<file path="src/rtl/press_game_ctrl.sv">
// press_game_ctrl
//   Reaction game controller. A single lit LED sweeps left across eight
//   positions. The player presses BTN while the lit LED sits on TARGET.
//   A correct press scores a hit and every fourth hit raises the sweep speed.
//   A wrong press costs a life. When the last life is lost the game ends
//   until START is pressed again.
//
// Parameters
//   STEP_DIV    clock cycles per LED step at level 0 (>= 8)
//   SHOW_CYC    cycles the judged LED pattern is held (>= 1)
//   TARGET      one-hot winning LED position
//   LIVES_INIT  misses allowed per game (1..7)
//
// Ports
//   CLK          in   sole clock
//   RST_N        in   active-low reset: asserts asynchronously, releases synchronously
//   BTN          in   raw asynchronous player button
//   START        in   raw asynchronous start button
//   LEDS         out  [7:0] LED pattern
//   HIT          out  one-cycle pulse on a correct press (JUDGE only)
//   MISS         out  one-cycle pulse on a wrong press (JUDGE only)
//   SCORE        out  [3:0] hits this game, saturating at 15
//   LEVEL        out  [1:0] speed level 0..3
//   GAME_OVER    out  high while in OVER
//   o_dbg_state  out  [2:0] current FSM state (IDLE=0 SWEEP=1 JUDGE=2 SHOW=3 OVER=4)
//
// Handshakes: none. BTN and START are level inputs; only their rising edges
// act, one clean edge yields exactly one single-cycle internal pulse.

module press_game_ctrl #(
    parameter int          STEP_DIV   = 25_000_000,
    parameter int          SHOW_CYC   = 50_000_000,
    parameter logic [7:0]  TARGET     = 8'b0001_0000,
    parameter int          LIVES_INIT = 3
) (
    input  logic       CLK,
    input  logic       RST_N,
    input  logic       BTN,
    input  logic       START,
    output logic [7:0] LEDS,
    output logic       HIT,
    output logic       MISS,
    output logic [3:0] SCORE,
    output logic [1:0] LEVEL,
    output logic       GAME_OVER,
    output logic [2:0] o_dbg_state
);

    localparam int              SCW        = $clog2(STEP_DIV + 1);
    localparam int              SHW        = $clog2(SHOW_CYC + 1);
    localparam logic [SCW-1:0]  STEP_DIV_L = SCW'(STEP_DIV);
    localparam logic [SHW-1:0]  SHOW_LAST  = SHW'(SHOW_CYC - 1);
    localparam logic [2:0]      LIVES_L    = 3'(LIVES_INIT);

    typedef enum logic [2:0] {
        S_IDLE  = 3'd0,
        S_SWEEP = 3'd1,
        S_JUDGE = 3'd2,
        S_SHOW  = 3'd3,
        S_OVER  = 3'd4
    } state_t;

    // ------------------------------------------------------------------
    // Reset: assertion reaches every flop at once, release is retimed
    // through two flops so all logic leaves reset on the same clock edge.
    // ------------------------------------------------------------------
    logic [1:0] r_rst_sync;
    logic       w_rst_n;

    always_ff @(posedge CLK or negedge RST_N) begin
        if (!RST_N) r_rst_sync <= 2'b00;
        else        r_rst_sync <= {r_rst_sync[0], 1'b1};
    end

    assign w_rst_n = r_rst_sync[1];

    // ------------------------------------------------------------------
    // Button synchronizers and registered rising-edge detectors.
    // [0],[1] are the metastability pair, [2] holds the previous level.
    // ------------------------------------------------------------------
    logic [2:0] r_btn_sync;
    logic [2:0] r_start_sync;
    logic       r_btn_edge;
    logic       r_start_edge;

    always_ff @(posedge CLK or negedge w_rst_n) begin
        if (!w_rst_n) begin
            r_btn_sync   <= 3'b000;
            r_start_sync <= 3'b000;
            r_btn_edge   <= 1'b0;
            r_start_edge <= 1'b0;
        end else begin
            r_btn_sync   <= {r_btn_sync[1:0], BTN};
            r_start_sync <= {r_start_sync[1:0], START};
            r_btn_edge   <= r_btn_sync[1] & ~r_btn_sync[2];
            r_start_edge <= r_start_sync[1] & ~r_start_sync[2];
        end
    end

    // ------------------------------------------------------------------
    // Game state
    // ------------------------------------------------------------------
    state_t         r_state, w_state_nxt;
    logic [7:0]     r_leds, w_leds_nxt;
    logic           r_hit, w_hit_nxt;
    logic           r_miss, w_miss_nxt;
    logic [3:0]     r_score, w_score_nxt;
    logic [1:0]     r_level, w_level_nxt;
    logic [2:0]     r_lives, w_lives_nxt;
    logic           r_game_over, w_game_over_nxt;
    logic [SCW-1:0] r_step_cnt, w_step_cnt_nxt;
    logic [SHW-1:0] r_show_cnt, w_show_cnt_nxt;
    logic [7:0]     r_capture, w_capture_nxt;

    logic [SCW-1:0] w_step_lim;
    logic           w_step_last;
    logic [3:0]     w_score_inc;
    logic           w_new_game;

    assign w_step_lim  = STEP_DIV_L >> r_level;
    assign w_step_last = (r_step_cnt == w_step_lim - SCW'(1));
    assign w_score_inc = (r_score == 4'd15) ? 4'd15 : r_score + 4'd1;

    always_comb begin
        w_state_nxt     = r_state;
        w_leds_nxt      = r_leds;
        w_hit_nxt       = 1'b0;
        w_miss_nxt      = 1'b0;
        w_score_nxt     = r_score;
        w_level_nxt     = r_level;
        w_lives_nxt     = r_lives;
        w_game_over_nxt = r_game_over;
        w_step_cnt_nxt  = r_step_cnt;
        w_show_cnt_nxt  = r_show_cnt;
        w_capture_nxt   = r_capture;
        w_new_game      = 1'b0;

        case (r_state)
            S_IDLE: begin
                w_leds_nxt      = 8'h00;
                w_game_over_nxt = 1'b0;
                w_new_game      = r_start_edge;
            end

            S_SWEEP: begin
                if (r_btn_edge) begin
                    // The verdict is decided here so that the registered
                    // HIT/MISS/SCORE/LEVEL/lives values are live during the
                    // single JUDGE cycle. LEDS holds still on this edge, so
                    // a simultaneous terminal count keeps the pre-rotate value.
                    w_capture_nxt = r_leds;
                    w_state_nxt   = S_JUDGE;
                    if (r_leds == TARGET) begin
                        w_hit_nxt   = 1'b1;
                        w_score_nxt = w_score_inc;
                        if ((r_score != 4'd15) && (r_level != 2'd3) &&
                            ((w_score_inc == 4'd4) || (w_score_inc == 4'd8) ||
                             (w_score_inc == 4'd12))) begin
                            w_level_nxt = r_level + 2'd1;
                        end
                    end else begin
                        w_miss_nxt = 1'b1;
                        if (r_lives != 3'd0) w_lives_nxt = r_lives - 3'd1;
                    end
                end else if (w_step_last) begin
                    w_leds_nxt     = {r_leds[6:0], r_leds[7]};
                    w_step_cnt_nxt = '0;
                end else begin
                    w_step_cnt_nxt = r_step_cnt + SCW'(1);
                end
            end

            S_JUDGE: begin
                w_show_cnt_nxt = '0;
                if (r_miss && (r_lives == 3'd0)) begin
                    w_state_nxt     = S_OVER;
                    w_leds_nxt      = 8'hFF;
                    w_game_over_nxt = 1'b1;
                end else begin
                    w_state_nxt = S_SHOW;
                    w_leds_nxt  = r_capture;
                end
            end

            S_SHOW: begin
                w_leds_nxt = r_capture;
                if (r_show_cnt == SHOW_LAST) begin
                    w_state_nxt    = S_SWEEP;
                    w_leds_nxt     = 8'h01;
                    w_step_cnt_nxt = '0;
                end else begin
                    w_show_cnt_nxt = r_show_cnt + SHW'(1);
                end
            end

            S_OVER: begin
                w_leds_nxt      = 8'hFF;
                w_game_over_nxt = 1'b1;
                w_new_game      = r_start_edge;
            end

            default: begin
                w_state_nxt = S_IDLE;
                w_leds_nxt  = 8'h00;
            end
        endcase

        if (w_new_game) begin
            w_state_nxt     = S_SWEEP;
            w_score_nxt     = 4'd0;
            w_level_nxt     = 2'd0;
            w_lives_nxt     = LIVES_L;
            w_leds_nxt      = 8'h01;
            w_step_cnt_nxt  = '0;
            w_game_over_nxt = 1'b0;
        end
    end

    always_ff @(posedge CLK or negedge w_rst_n) begin
        if (!w_rst_n) begin
            r_state     <= S_IDLE;
            r_leds      <= 8'h00;
            r_hit       <= 1'b0;
            r_miss      <= 1'b0;
            r_score     <= 4'd0;
            r_level     <= 2'd0;
            r_lives     <= LIVES_L;
            r_game_over <= 1'b0;
            r_step_cnt  <= '0;
            r_show_cnt  <= '0;
            r_capture   <= 8'h00;
        end else begin
            r_state     <= w_state_nxt;
            r_leds      <= w_leds_nxt;
            r_hit       <= w_hit_nxt;
            r_miss      <= w_miss_nxt;
            r_score     <= w_score_nxt;
            r_level     <= w_level_nxt;
            r_lives     <= w_lives_nxt;
            r_game_over <= w_game_over_nxt;
            r_step_cnt  <= w_step_cnt_nxt;
            r_show_cnt  <= w_show_cnt_nxt;
            r_capture   <= w_capture_nxt;
        end
    end

    assign LEDS        = r_leds;
    assign HIT         = r_hit;
    assign MISS        = r_miss;
    assign SCORE       = r_score;
    assign LEVEL       = r_level;
    assign GAME_OVER   = r_game_over;
    assign o_dbg_state = r_state;

endmodule

</file>
<file path="config.mk">
export PLATFORM = asap7
export DESIGN_NAME = press_game_ctrl
export DESIGN_NICKNAME = d
export VERILOG_FILES = /design/src/rtl/press_game_ctrl.sv
export SDC_FILE = /design/constraint.sdc
export NUM_CORES = 1
export LEC_CHECK = 0
export ABC_AREA = 1
export BUFFER_PORTS_ARGS = -buffer_cell BUFx2_ASAP7_75t_R
export CAP_MARGIN = 20
export CORE_AREA = 1 1 12.8 14.1
export CORNER = TC
export DETAILED_ROUTE_END_ITERATION = 16
export DIE_AREA = 0 0 13.8 15.1
export PLACE_DENSITY_LB_ADDON = 0.2
export SYNTH_ARGS = -nofsm -noshare
export SYNTH_HDL_FRONTEND = slang
export SYNTH_SLANG_ARGS = --single-unit
</file>
<file path="constraint.sdc">
# times in ps, capacitances in fF
create_clock -name CLK -period 420 [get_ports CLK]
set_input_delay 42 -clock CLK [delete_from_list [all_inputs] [get_ports CLK]]
set_output_delay 42 -clock CLK [all_outputs]
set_load 0.5 [all_outputs]
</file>
* After elaboration in Yosys (flattened, before gate mapping)
Index checks and enable logic that the tools add are counted.
** Storage, ports and cells
- Input port bits :: 4
- Flip-flop bits (word level) :: 92
- Word-level logic and storage cells :: 117
- Output and inout port bits :: 20
** Operators by class
- Equality and inequality tests :: 21
- Shift operators :: 1
- Add/subtract/negate cells :: 6
- Mux-type cells :: 43
- Reductions and logical operators :: 26
- Bitwise operators :: 4
** Operators by type and width (count)
- $mux W25 :: 4
- $pmux W26 S2 :: 1
- $pmux W25 S2 :: 1
- $mux W8 :: 5
- $pmux W8 S4 :: 1
- $mux W3 :: 9
- $add A26 B1 Y26 const B :: 1
- $eq A26 B26 Y1 const B :: 1
- $mux W26 :: 1
- $add A25 B1 Y25 const B :: 1
- $eq A25 B25 Y1 :: 1
- $shr A25 B2 Y25 const A :: 1
- $sub A25 B1 Y25 const B :: 1
- $mux W4 :: 5
- $ne A3 B3 Y1 const B :: 5
- $eq A4 B4 Y1 const B :: 3
- $pmux W3 S4 :: 1
- $reduce_bool A2 Y1 :: 6
- $mux W2 :: 5
- $mux W1 :: 9
- $reduce_and A3 Y1 :: 3
- $eq A8 B5 Y1 const B :: 1
- $reduce_and A2 Y1 :: 4
- $reduce_and A4 Y1 :: 2
- other kinds (19) :: 29

* Logic depth before layout (Yosys ltp)
Gate-level depths: netlist (run 1).
- Depth after elaboration :: 11
- Mapped depth :: 12
- Gate-level depth less buffers :: 11

* Worst setup path after synthesis (run 1)
No wires, ideal clock.
- Path type :: register -> register
- From :: register r_level[1] (netlist: LEVEL[1])
- To :: register r_step_cnt[14]
- Required time :: 394.7 ps
- Setup slack :: 99.6 ps
- Stages on the path, launching flop included :: 10
- Arrival time :: 295.1 ps
- Clock period less this slack :: 320.4 ps
- Library setup time :: 25.3 ps
- Buffers on the path :: 2
- Cells stage by stage :: DFFASRHQNx1 > BUFx6f > NAND3x1 > AOI22x1 > NAND2x1 > NOR2x1 > AOI21x1 > BUFx6f > OAI21x1 > OAI21x1
** On the way
- Word-level cells in the longest chain between the ends :: 7
** Ends and longest elaborated chain
- start, declared :: RTL line 108 : logic [1:0] r_level, w_level_nxt;
- start signal, assigned :: RTL line 238 : r_level <= w_level_nxt;
- $shr A25 B2 Y25 :: RTL line 120 : assign w_step_lim = STEP_DIV_L >> r_level;
- $sub A25 B1 Y25 :: RTL line 121 : assign w_step_last = (r_step_cnt == w_step_lim - SCW'(1));
- $eq A25 B25 Y1 :: RTL line 121
- $mux W25 :: RTL line 165 : end else if (w_step_last) begin
- $mux W25 :: RTL line 146 : if (r_btn_edge) begin
- $pmux W25 S2 :: RTL line 138 : case (r_state)
- $mux W25 :: RTL line 208 : if (w_new_game) begin
- end signal, assigned :: RTL line 241 : r_step_cnt <= w_step_cnt_nxt;
- end, declared :: RTL line 111 : logic [SCW-1:0] r_step_cnt, w_step_cnt_nxt;
Every way passes these cells. The select of a mux whose other input is x is not followed.
A chain may end at the register's enable or synchronous reset.

* Worst setup path after layout (run 1)
- From :: register r_state[0] (netlist: o_dbg_state[0])
- To :: register r_step_cnt[23]
** On the way
- Word-level cells in the longest chain between the ends :: 5
- Elaborated cells between the ends (all ways) :: 12
- Classes of those cells :: eq/ne (5); mux (3); reduce/logical (4)
** Ends and longest elaborated chain
- start, declared :: RTL line 103 : state_t r_state, w_state_nxt;
- start signal, assigned :: RTL line 233 : r_state <= w_state_nxt;
- $eq A3 B3 Y1 or $logic_not A3 Y1 (tied branches) :: RTL line 138
- $reduce_or A2 Y1 (no line)
- $mux W1 :: RTL line 138
- $ne A3 B3 Y1 (no line) or $reduce_bool A3 Y1 (tied branches)
- $reduce_and A3 Y1 (no line)
Several ways; a longest one is shown, not always the timed one.

==> impl_metrics.env, run 1 <==
export IMPL_hold_class="input port to async pin"
export IMPL_number_of_cells_traversed_by_the_worst_register_to_register_path=9
export IMPL_multi_input_comb_area_um2=50.87
export IMPL_detail_route_drc_violations=0
export IMPL_worstSkewPairLatency_ps=68
export IMPL_rsz_0062_raised_after_global_routing="false"
export IMPL_leakagePower_uw=0.07673
export IMPL_cell_accounting_for_the_most_synthesized_area="DFFASRHQNx1_ASAP7_75t_R"
export IMPL_setup_tns_ps=0
export IMPL_cp_data_required_time_ps=467
export IMPL_timing_final_max_slew_violations=0
export IMPL_detail_route_vias_per_cell=6.554
export IMPL_die_area_um2=208.4
export IMPL_drt_first_pass_iters=5
export IMPL_floorplan_die_width_um=13.80
export IMPL_io_pins=24
export IMPL_antenna_cells_inserted=0
export IMPL_power_sequential_fraction=0.348
export IMPL_worst_setup_path_end_kind="flop"
export IMPL_gate_count_post_synth=680
export IMPL_largest_net_degree_at_the_start_of_global_routing=54
export IMPL_finalSetupViolations=0
export IMPL_post_route_cell_area_um2=102.8
export IMPL_place_gp_congestion=0.5649
export IMPL_critical_path_reg2reg_startpoint="o_dbg_state[0]$_DFFE_PN0P_"
export IMPL_buffer_ports_inserted=23
export IMPL_timing_final_crit_share=0.9358
export IMPL_post_synth_num_cell_types=36
export IMPL_timing_rr_end="r_step_cnt[23]$_DFFE_PN0P_"
export IMPL_max_clock_freq_mhz=2544
export IMPL_max_clock_path_buffers=2
export IMPL_pwr_share_comb=0.401
export IMPL_cts_buffers_inserted=9
export IMPL_cts_root_buffer="BUFx4_ASAP7_75t_R"
export IMPL_fillerInstances=832
export IMPL_clockPowerShare=0.250
export IMPL_std_cell_rows=48
export IMPL_tritoncts_num_sinks=92
export IMPL_yosys_warnings=1
export IMPL_post_cts_setup_buffers=0
export IMPL_die_height_um=15.10
export IMPL_vias=5925
export IMPL_place_hpwl_mm=1.197
export IMPL_power_density_mw_per_mm2=5973
export IMPL_max_vdd_drop_v=0.003477
export IMPL_hold_slack_ps=2.440
export IMPL_critical_path_startpoint="o_dbg_state[0]$_DFFE_PN0P_"
export IMPL_slew_limit_headroom=0.6124
export IMPL_mappedNetlistArea_um2=93.28
export IMPL_area_growth_pct=10.19
export IMPL_starting_density=0.6114
export IMPL_coreArea_um2=152.6
export IMPL_synth_top_area_share=0.3739
export IMPL_avgSynthCellArea_um2=0.1372
export IMPL_outcome="completed"
export IMPL_critPathLaunchType="flop"
export IMPL_ctsHtreeMaxLevel=3
export IMPL_pint_uw=331.1
export IMPL_leading_cell_types_in_the_layout_fill_and_taps_excluded="TIEHIx1_ASAP7_75t_R (93), DFFASRHQNx1_ASAP7_75t_R (92), INVx1_ASAP7_75t_R (87)"
export IMPL_layout_cells_most_common="TIEHIx1_ASAP7_75t_R"
export IMPL_vias_in_the_first_global_route=5789
export IMPL_synth_area_top_cells="DFFASRHQNx1_ASAP7_75t_R (37%), OAI21x1_ASAP7_75t_R (8.8%), NOR2x1_ASAP7_75t_R (7.5%)"
export IMPL_drt_first_iter_violations=83
export IMPL_max_slew_worst_pin_slew_ps=124.0
export IMPL_crit_path_category="flop to flop"
export IMPL_r2r_slack_ps=27
export IMPL_final_setup_skew_ps=6.603
export IMPL_finalWorstPathRequiredPeriod_ps=393.0
export IMPL_ys_seq_area_frac=0.3739
export IMPL_routedWlPerCell_um=1.710
export IMPL_clkSlewWorstSetupHoldPaths_ps=32
export IMPL_timing_critical_path_arrival_ps=440
export IMPL_max_cap_viol_count=0
export IMPL_sequential_cell_area_um2=34.88
export IMPL_switchingPower_uw=282.8
export IMPL_ys_ff_latch=92
export IMPL_cts_tree="built"
export IMPL_grt_first_pass_wirelength_mm=2.647
export IMPL_critPathMaxFanout=28
export IMPL_groute_usage_overall=0.09605
export IMPL_ant_nets=0
export IMPL_layout_nets=808
export IMPL_hold_viol_final=0
export IMPL_final_layout_size_suffix_gt1_frac=0.2092
export IMPL_detailed_place_area_um2=100.4
export IMPL_overflow=0
export IMPL_switching_share=0.4605
export IMPL_totalPowerFinal_uw=614.0
export IMPL_finalWirelength_mm=1.546
## metal layers
layer / part of all wire / wire length [µm] / GRT usage / vias to the layer above
M1: - / - / - / 2322
M2: 0.36 / 550 / 0.2010 / 3333
M3: 0.56 / 870 / 0.2207 / 238
M4: 0.061 / 94 / 0.01773 / 32
M5: 0.019 / 30 / 0.02438 / 0
M6: 0 / 0 / 0 / 0
M7: 0 / 0 / 0 / -
## sequential cells by signal, summed over array words and instances, names as in the netlist
signal	flops
r_start_sync	3
MISS	1
GAME_OVER	1
r_show_cnt	26
HIT	1
r_btn_sync	3
LEDS	8
r_start_edge	1
r_rst_sync	2
r_btn_edge	1
r_step_cnt	25
o_dbg_state	3
r_lives	3
SCORE	4
r_capture	8
LEVEL	2
## cells in the mapped netlist
cell and count:
AO21x1_ASAP7_75t_R 32, AND3x4_ASAP7_75t_R 2, NAND3x1_ASAP7_75t_R 13, XNOR2x2_ASAP7_75t_R 1
BUFx12f_ASAP7_75t_R 3, AOI211x1_ASAP7_75t_R 3, NOR3x1_ASAP7_75t_R 6, TIEHIx1_ASAP7_75t_R 1
OR2x2_ASAP7_75t_R 4, BUFx3_ASAP7_75t_R 3, INVx3_ASAP7_75t_R 4, BUFx2_ASAP7_75t_R 11
INVx4_ASAP7_75t_R 1, AO32x1_ASAP7_75t_R 3, AOI21x1_ASAP7_75t_R 36, OAI21x1_ASAP7_75t_R 70
OR3x1_ASAP7_75t_R 4, NAND2x1_ASAP7_75t_R 79, BUFx4f_ASAP7_75t_R 1, DFFASRHQNx1_ASAP7_75t_R 92
INVx1_ASAP7_75t_R 88, INVx2_ASAP7_75t_R 3, OA21x2_ASAP7_75t_R 5, BUFx6f_ASAP7_75t_R 7
AND2x2_ASAP7_75t_R 23, NAND2x2_ASAP7_75t_R 25, AO22x1_ASAP7_75t_R 5, AOI22x1_ASAP7_75t_R 3
INVx5_ASAP7_75t_R 1, AND3x1_ASAP7_75t_R 19, XOR2x2_ASAP7_75t_R 30, NOR2x1_ASAP7_75t_R 80
AND4x1_ASAP7_75t_R 7, OAI22x1_ASAP7_75t_R 7, OA211x2_ASAP7_75t_R 1, NOR2x2_ASAP7_75t_R 7
## through the flow
stage	setup slack, ps	util	cells
floorplan	17.97	-	772
global placement	48.88	0.6581	882
CTS	39.87	0.6737	904
global route	16.93	0.6737	904
detailed placement	41.11	0.6581	882
finish	26.98	0.6737	904
## power groups by stage
| stage | logic (µW) | registers, µW | clock network [µW] |
|---|---|---|---|
| floorplan | 242 | 215 | 0 |
| global placement | 243 | 219 | 0 |
| detailed placement | 246 | 220 | 0 |
| CTS | 248 | 214 | 155 |
| global route | 259 | 216 | 163 |
| finish | 246 | 214 | 154 |
## cells by family after synthesis
group,count (synthesis),synth area share
buffers and inverters,122,0.08034
and+or+nand+nor,269,0.2907
AOI/OAI and AO/OA,165,0.2013
xor gates and xnor gates,31,0.05330
DFF,92,0.3739
other,1,0.0004689
## area by class of cell
type / instances / area share
clock buffer: 11 / 0.01262
inverter: 97 / 0.04411
tie: 93 / 0.03957
timing repair buffer: 46 / 0.03660
clock inverter: 4 / 0.005674
tap: 96 / 0.02723
multi-input combinational: 465 / 0.4949
sequential: 92 / 0.3393
## how the worst max path moves through the flow
stage                            endpoint  slack [ps]
2_1_floorplan      r_lives[0]$_DFFE_PN1P_          18
3_3_place_gp   r_step_cnt[24]$_DFFE_PN0P_          49
3_5_place_dp   r_step_cnt[23]$_DFFE_PN0P_          41
4_1_cts        r_step_cnt[23]$_DFFE_PN0P_          40
5_1_grt        r_step_cnt[23]$_DFFE_PN0P_          17
6_report       r_step_cnt[23]$_DFFE_PN0P_          27
## worst max-delay path, stage by stage (launching register included)
cell                     delay, ps
DFFASRHQNx1_ASAP7_75t_R         85
INVx4_ASAP7_75t_R               17
AND3x4_ASAP7_75t_R              35
AND2x2_ASAP7_75t_R              46
AO21x1_ASAP7_75t_R              31
NOR2x2_ASAP7_75t_R              26
INVx5_ASAP7_75t_R               44
BUFx3_ASAP7_75t_R               46
NAND2x2_ASAP7_75t_R             12
OAI21x1_ASAP7_75t_R              8
## timing repair
item                                   CTS  global route
endpoints found under the hold margin    4             0
resized for setup                        0             0
hold buffers                             7             0
No activity file was read; power rests on OpenSTA's default activity.
==> run 2, diff against run 1 <==
CORE_AREA = 1 1 13.3 14.8   (was 1 1 12.8 14.1)
DIE_AREA = 0 0 14.3 15.8   (was 0 0 13.8 15.1)
GPL_TIMING_DRIVEN = 0   (was default)
TNS_END_PERCENT = 30   (was default)
clock period = 334 ps   (was 420 ps; I/O delays follow)
==> run 2 against run 1 <==
Critical path depth did not move. Final cell count up 3.4%. First-iteration DRC count up 48%. Clock-buffer cell count stayed put. Clock skew decreased by 1.2 ps. Register-to-register slack got worse by 19 ps. Design area grew 3.4%. Non-clock buffer count increased by 26. Via count rose by 3.2%. Total power rose by 33%. Critical endpoint is now r_step_cnt[6]$_DFFE_PN0P_. Highest routed layer unchanged.
==> impl_metrics.env, run 2 (synthesized netlist as in run 1, its figures left out) <==
export IMPL_drt_first_pass_iters=4
export IMPL_clockPowerShare=0.229
export IMPL_r2r_slack_ps=8
export IMPL_cp_data_required_time_ps=380
export IMPL_worst_setup_path_end_kind="flop"
export IMPL_max_clock_path_buffers=2
export IMPL_finalWorstPathRequiredPeriod_ps=326.1
export IMPL_std_cell_rows=50
export IMPL_detail_route_drc_violations=0
export IMPL_place_gp_congestion=0.5521
export IMPL_critical_path_reg2reg_startpoint="o_dbg_state[0]$_DFFE_PN0P_"
export IMPL_max_vdd_drop_v=0.003101
export IMPL_detailed_place_area_um2=102.8
export IMPL_max_cap_viol_count=0
export IMPL_critPathLaunchType="flop"
export IMPL_final_layout_size_suffix_gt1_frac=0.2359
export IMPL_floorplan_die_width_um=14.30
export IMPL_vias=6117
export IMPL_cts_root_buffer="BUFx4_ASAP7_75t_R"
export IMPL_ant_nets=0
export IMPL_ctsHtreeMaxLevel=3
export IMPL_place_detailed_instances=897
export IMPL_max_slew_worst_pin_slew_ps=103.3
export IMPL_finalWirelength_mm=1.667
export IMPL_critical_path_max_stage_delay_ps=83
export IMPL_final_core_util=0.6426
export IMPL_area_growth_pct=13.99
export IMPL_timing_critical_path_arrival_ps=373
export IMPL_die_height_um=15.80
export IMPL_finalSetupViolations=0
export IMPL_max_clock_freq_mhz=3067
export IMPL_post_route_cell_area_um2=106.3
export IMPL_crit_buf_inv=5
export IMPL_worstSkewPairLatency_ps=67
export IMPL_layout_cells_most_common="TIEHIx1_ASAP7_75t_R"
export IMPL_power_sequential_fraction=0.325
export IMPL_fin_cells=935
export IMPL_switchingPower_uw=375.0
export IMPL_pint_uw=442.0
export IMPL_crit_path_category="flop to flop"
export IMPL_starting_density=0.5637
export IMPL_coreArea_um2=165.5
export IMPL_largest_registers="r_show_cnt: 26 flops, r_step_cnt: 25 flops"
export IMPL_buffer_ports_inserted=23
export IMPL_critPathMaxFanout=10
export IMPL_leakagePower_uw=0.08379
export IMPL_slew_limit_headroom=0.6773
export IMPL_hold_viol_final=0
export IMPL_cts_buffers_inserted=9
export IMPL_clkSlewWorstSetupHoldPaths_ps=30
export IMPL_tritoncts_num_sinks=92
export IMPL_rsz_0062_raised_after_global_routing="false"
export IMPL_switching_share=0.4590
export IMPL_detail_route_vias_per_cell=6.542
export IMPL_overflow=0
export IMPL_vias_in_the_first_global_route=5950
export IMPL_cts_tree="built"
export IMPL_io_pins=24
export IMPL_regMostFlops="r_show_cnt"
export IMPL_groute_usage_overall=0.09369
export IMPL_antenna_cells_inserted=0
export IMPL_outcome="completed"
export IMPL_pwr_share_comb=0.446
export IMPL_cp_slowest_cell="DFFASRHQNx1_ASAP7_75t_R"
export IMPL_timing_final_max_slew_violations=0
export IMPL_timing_final_crit_share=0.9762
export IMPL_timing_rr_end="r_step_cnt[6]$_DFFE_PN0P_"
export IMPL_crit_family="buffers and inverters"
export IMPL_routedWlPerCell_um=1.783
export IMPL_grt_first_pass_wirelength_mm=2.781
export IMPL_hold_class="input port to async pin"
export IMPL_power_density_mw_per_mm2=7685
export IMPL_largest_net_degree_at_the_start_of_global_routing=45
export IMPL_largest_register_ffs=26
export IMPL_number_of_cells_traversed_by_the_worst_register_to_register_path=9
export IMPL_die_area_um2=225.9
export IMPL_layout_nets=834
export IMPL_hold_slack_ps=12.42
export IMPL_setup_tns_ps=0
export IMPL_drt_first_iter_violations=123
export IMPL_final_setup_skew_ps=5.394
export IMPL_place_hpwl_mm=1.250
export IMPL_worstPathCellList="INVx4 -> AND3x4 -> BUFx6f -> INVx1 -> AO21x1 -> NOR2x2 -> INVx5 -> BUFx4f -> OAI21x1"
export IMPL_leading_cell_types_in_the_layout_fill_and_taps_excluded="TIEHIx1_ASAP7_75t_R (93), DFFASRHQNx1_ASAP7_75t_R (92), INVx1_ASAP7_75t_R (86)"
run 2: worst max-delay path by stage:
stage	depth (start not counted)	endpoint	startpoint
after floorplan	9	r_step_cnt[14]$_DFFE_PN0P_	LEVEL[1]$_DFFE_PN0P_
after global placement	9	r_step_cnt[21]$_DFFE_PN0P_	LEVEL[1]$_DFFE_PN0P_
after detailed placement	9	r_step_cnt[19]$_DFFE_PN0P_	LEVEL[1]$_DFFE_PN0P_
after CTS	10	r_show_cnt[13]$_DFFE_PN0P_	r_show_cnt[15]$_DFFE_PN0P_
after global routing	9	r_step_cnt[6]$_DFFE_PN0P_	o_dbg_state[0]$_DFFE_PN0P_
final	9	r_step_cnt[6]$_DFFE_PN0P_	o_dbg_state[0]$_DFFE_PN0P_
run 2: power groups by stage:
stage | clock [µW] | combinational, µW | sequential [µW]
after detailed placement | 0 | 351 | 273
after global routing | 199 | 381 | 267
final | 187 | 364 | 266
after floorplan | 0 | 304 | 270
after CTS | 190 | 365 | 265
after global placement | 0 | 345 | 272
run 2: layout make-up:
cell class	count	area, µm²
fill	912	59.15
multi-input combinational	465	50.87
sequential	92	34.88
inverter	97	4.564
timing repair buffer	47	4.447
tie	93	4.068
buffer	25	2.989
tap	100	2.916
clock buffer	11	1.166
clock inverter	5	0.4374
run 2: what timing repair did:
item	4_1_cts	5_1_grt
gates cloned	0	0
endpoints found under the setup margin	21	2
hold buffers	10	0
endpoints found under the hold margin	4	0
gates resized for setup	0	2
pin swaps	3	0
setup buffers	11	1
run 2: worst min-delay path, delay by kind of cell:
kind                   cells  cell delay [ps]
buffers and inverters      5               78
run 2: routing by layer:
metal / global-route usage / wire (µm) / up-vias
M1: - / - / 2375
M2: 0.1966 / 604 / 3487
M3: 0.2187 / 949 / 220
M4: 0.01794 / 86 / 35
M5: 0.01769 / 25 / 0
M6: 0 / 0 / 0
M7: 0 / 0 / -
run 2: stage by stage:
step,setup WS [ps],power (µW)
5_1_grt,0.3753,847.5
3_3_place_gp,-15.67,617.2
4_1_cts,10.92,820.4
6_report,7.944,817.1
2_1_floorplan,13.61,573.7
3_5_place_dp,-19.78,624.0
==> run 3, diff against run 2 <==
MAX_ROUTING_LAYER = M5   (was default)
==> run 3 against run 2 <==
Sequential cell count did not move. Wire length is the same. Fmax up 0.16%. First-iteration DRC count fell by 4.1%. Critical path depth unchanged. Highest routed layer unchanged. Non-clock buffer count did not move. Register-to-register slack barely moved. Sequential share of layout area unchanged. Global-route usage rose by 2.8 points. Design area unchanged. Clock power about the same. Sequential power about the same. Largest power group unchanged. Critical endpoint unchanged.
==> impl_metrics.env, run 3 (synthesized netlist as in run 1, its figures left out) <==
export IMPL_ant_nets=0
export IMPL_critPathLaunchType="flop"
export IMPL_worstPathCellList="INVx4 -> AND3x4 -> BUFx6f -> INVx1 -> AO21x1 -> NOR2x2 -> INVx5 -> BUFx4f -> OAI21x1"
export IMPL_vias=6158
export IMPL_leakagePower_uw=0.08379
export IMPL_hold_class="input port to async pin"
export IMPL_layout_nets=834
export IMPL_regMostFlops="r_show_cnt"
export IMPL_worstSkewPairLatency_ps=67
export IMPL_timing_critical_path_arrival_ps=372
export IMPL_outcome="completed"
export IMPL_timing_final_crit_share=0.9747
export IMPL_max_slew_worst_pin_slew_ps=103.9
export IMPL_crit_path_category="flop to flop"
export IMPL_cts_tree="built"
export IMPL_cts_root_buffer="BUFx4_ASAP7_75t_R"
export IMPL_crit_buf_inv=5
export IMPL_io_pins=24
export IMPL_cp_slowest_cell="DFFASRHQNx1_ASAP7_75t_R"
export IMPL_final_setup_skew_ps=5.532
export IMPL_timing_final_max_slew_violations=0
export IMPL_max_cap_viol_count=0
export IMPL_hold_viol_final=0
export IMPL_critPathMaxFanout=10
export IMPL_leading_cell_types_in_the_layout_fill_and_taps_excluded="TIEHIx1_ASAP7_75t_R (93), DFFASRHQNx1_ASAP7_75t_R (92), INVx1_ASAP7_75t_R (86)"
export IMPL_max_vdd_drop_v=0.003110
export IMPL_final_layout_size_suffix_gt1_frac=0.2359
export IMPL_largest_registers="r_show_cnt: 26 flops, r_step_cnt: 25 flops"
export IMPL_cp_data_required_time_ps=381
export IMPL_critical_path_max_stage_delay_ps=82
export IMPL_vias_in_the_first_global_route=5955
export IMPL_die_area_um2=225.9
export IMPL_max_clock_freq_mhz=3072
export IMPL_die_height_um=15.80
export IMPL_place_detailed_instances=897
export IMPL_totalPowerFinal_uw=817.2
export IMPL_tritoncts_num_sinks=92
export IMPL_place_hpwl_mm=1.250
export IMPL_detailed_place_area_um2=102.8
export IMPL_routedWlPerCell_um=1.783
export IMPL_coreArea_um2=165.5
export IMPL_slew_limit_headroom=0.6753
export IMPL_setup_slack_ps=8.463
export IMPL_finalSetupViolations=0
export IMPL_grt_first_pass_wirelength_mm=2.779
export IMPL_antenna_cells_inserted=0
export IMPL_max_clock_path_buffers=2
export IMPL_ctsHtreeMaxLevel=3
export IMPL_worst_setup_path_end_kind="flop"
export IMPL_floorplan_die_width_um=14.30
export IMPL_largest_register_ffs=26
export IMPL_dp_slack_ps=-19.90
export IMPL_area_growth_pct=13.99
export IMPL_detail_route_vias_per_cell=6.586
export IMPL_layout_cells_most_common="TIEHIx1_ASAP7_75t_R"
export IMPL_rsz_0062_raised_after_global_routing="false"
export IMPL_starting_density=0.5637
export IMPL_groute_usage_overall=0.1220
export IMPL_place_gp_congestion=0.5895
export IMPL_fin_cells=935
export IMPL_crit_family="buffers and inverters"
export IMPL_drt_first_pass_iters=4
export IMPL_buffer_ports_inserted=23
export IMPL_clkSlewWorstSetupHoldPaths_ps=29
export IMPL_finalWorstPathRequiredPeriod_ps=325.5
export IMPL_cts_buffers_inserted=9
export IMPL_finalWirelength_mm=1.667
export IMPL_overflow=0
export IMPL_largest_net_degree_at_the_start_of_global_routing=45
export IMPL_drt_first_iter_violations=118
export IMPL_power_density_mw_per_mm2=7685
export IMPL_detail_route_drc_violations=0
export IMPL_post_route_cell_area_um2=106.3
export IMPL_std_cell_rows=50
## run 3: stage by stage
step           hold WS, ps  setup TNS [ps]    util
3_5_place_dp         26.05          -345.4  0.6212
2_1_floorplan        12.24               0       -
3_3_place_gp         25.72          -255.8  0.6159
6_report             12.73               0  0.6426
5_1_grt              9.748               0  0.6426
4_1_cts              10.08               0  0.6419
## run 3: worst reg2reg max path, stage delays in order, from the launching register on
cell                     delay [ps]
DFFASRHQNx1_ASAP7_75t_R          82
INVx4_ASAP7_75t_R                18
AND3x4_ASAP7_75t_R               29
BUFx6f_ASAP7_75t_R               21
INVx1_ASAP7_75t_R                25
AO21x1_ASAP7_75t_R               35
NOR2x2_ASAP7_75t_R               20
INVx5_ASAP7_75t_R                20
BUFx4f_ASAP7_75t_R               35
OAI21x1_ASAP7_75t_R              21
## run 3: worst paths after layout
kind	slack (ps)	start	depth (start not counted)	end
min in group CLK	14	START	4	r_start_sync[0]$_DFF_PN0_
worst max register to register	8	o_dbg_state[0]$_DFFE_PN0P_	9	r_step_cnt[6]$_DFFE_PN0P_
worst min register to register	46	r_start_sync[0]$_DFF_PN0_	1	r_start_sync[1]$_DFF_PN0_
max in group asynchronous	190	r_rst_sync[1]$_DFF_PN0_	2	r_lives[0]$_DFFE_PN1P_
worst max-delay path	8	o_dbg_state[0]$_DFFE_PN0P_	9	r_step_cnt[6]$_DFFE_PN0P_
worst min-delay path	13	RST_N	5	r_rst_sync[0]$_DFF_PN0_
## run 3: routing by layer
metal / part of all wire / routed length, µm / GRT usage
M7: 0 / 0 / -
M6: 0 / 0 / -
M5: 0.017 / 28 / 0.01805
M4: 0.052 / 87 / 0.01794
M3: 0.57 / 949 / 0.2185
M2: 0.36 / 602 / 0.1963
## run 3: where the power goes
part           internal, µW  leakage [µW]  switching (µW)
combinational           134        0.0683             231
sequential              239        0.0136            26.5
clock                  69.2       0.00189             118
## run 3: layout make-up
cell class                      count  area (µm²)
Fill cell                         912       59.15
Multi-Input combinational cell    465       50.87
Sequential cell                    92       34.88
Inverter                           97       4.564
Timing Repair Buffer               47       4.447
Tie cell                           93       4.068
Buffer                             25       2.989
Tap cell                          100       2.916
Clock buffer                       11       1.166
Clock inverter                      5      0.4374
## run 3: what timing repair did
item,in CTS,in global routing
gates resized for setup,0,2
pin swaps,3,0
setup buffers,11,1
endpoints found under the hold margin,4,0
endpoints found under the setup margin,21,2
hold buffers,10,0
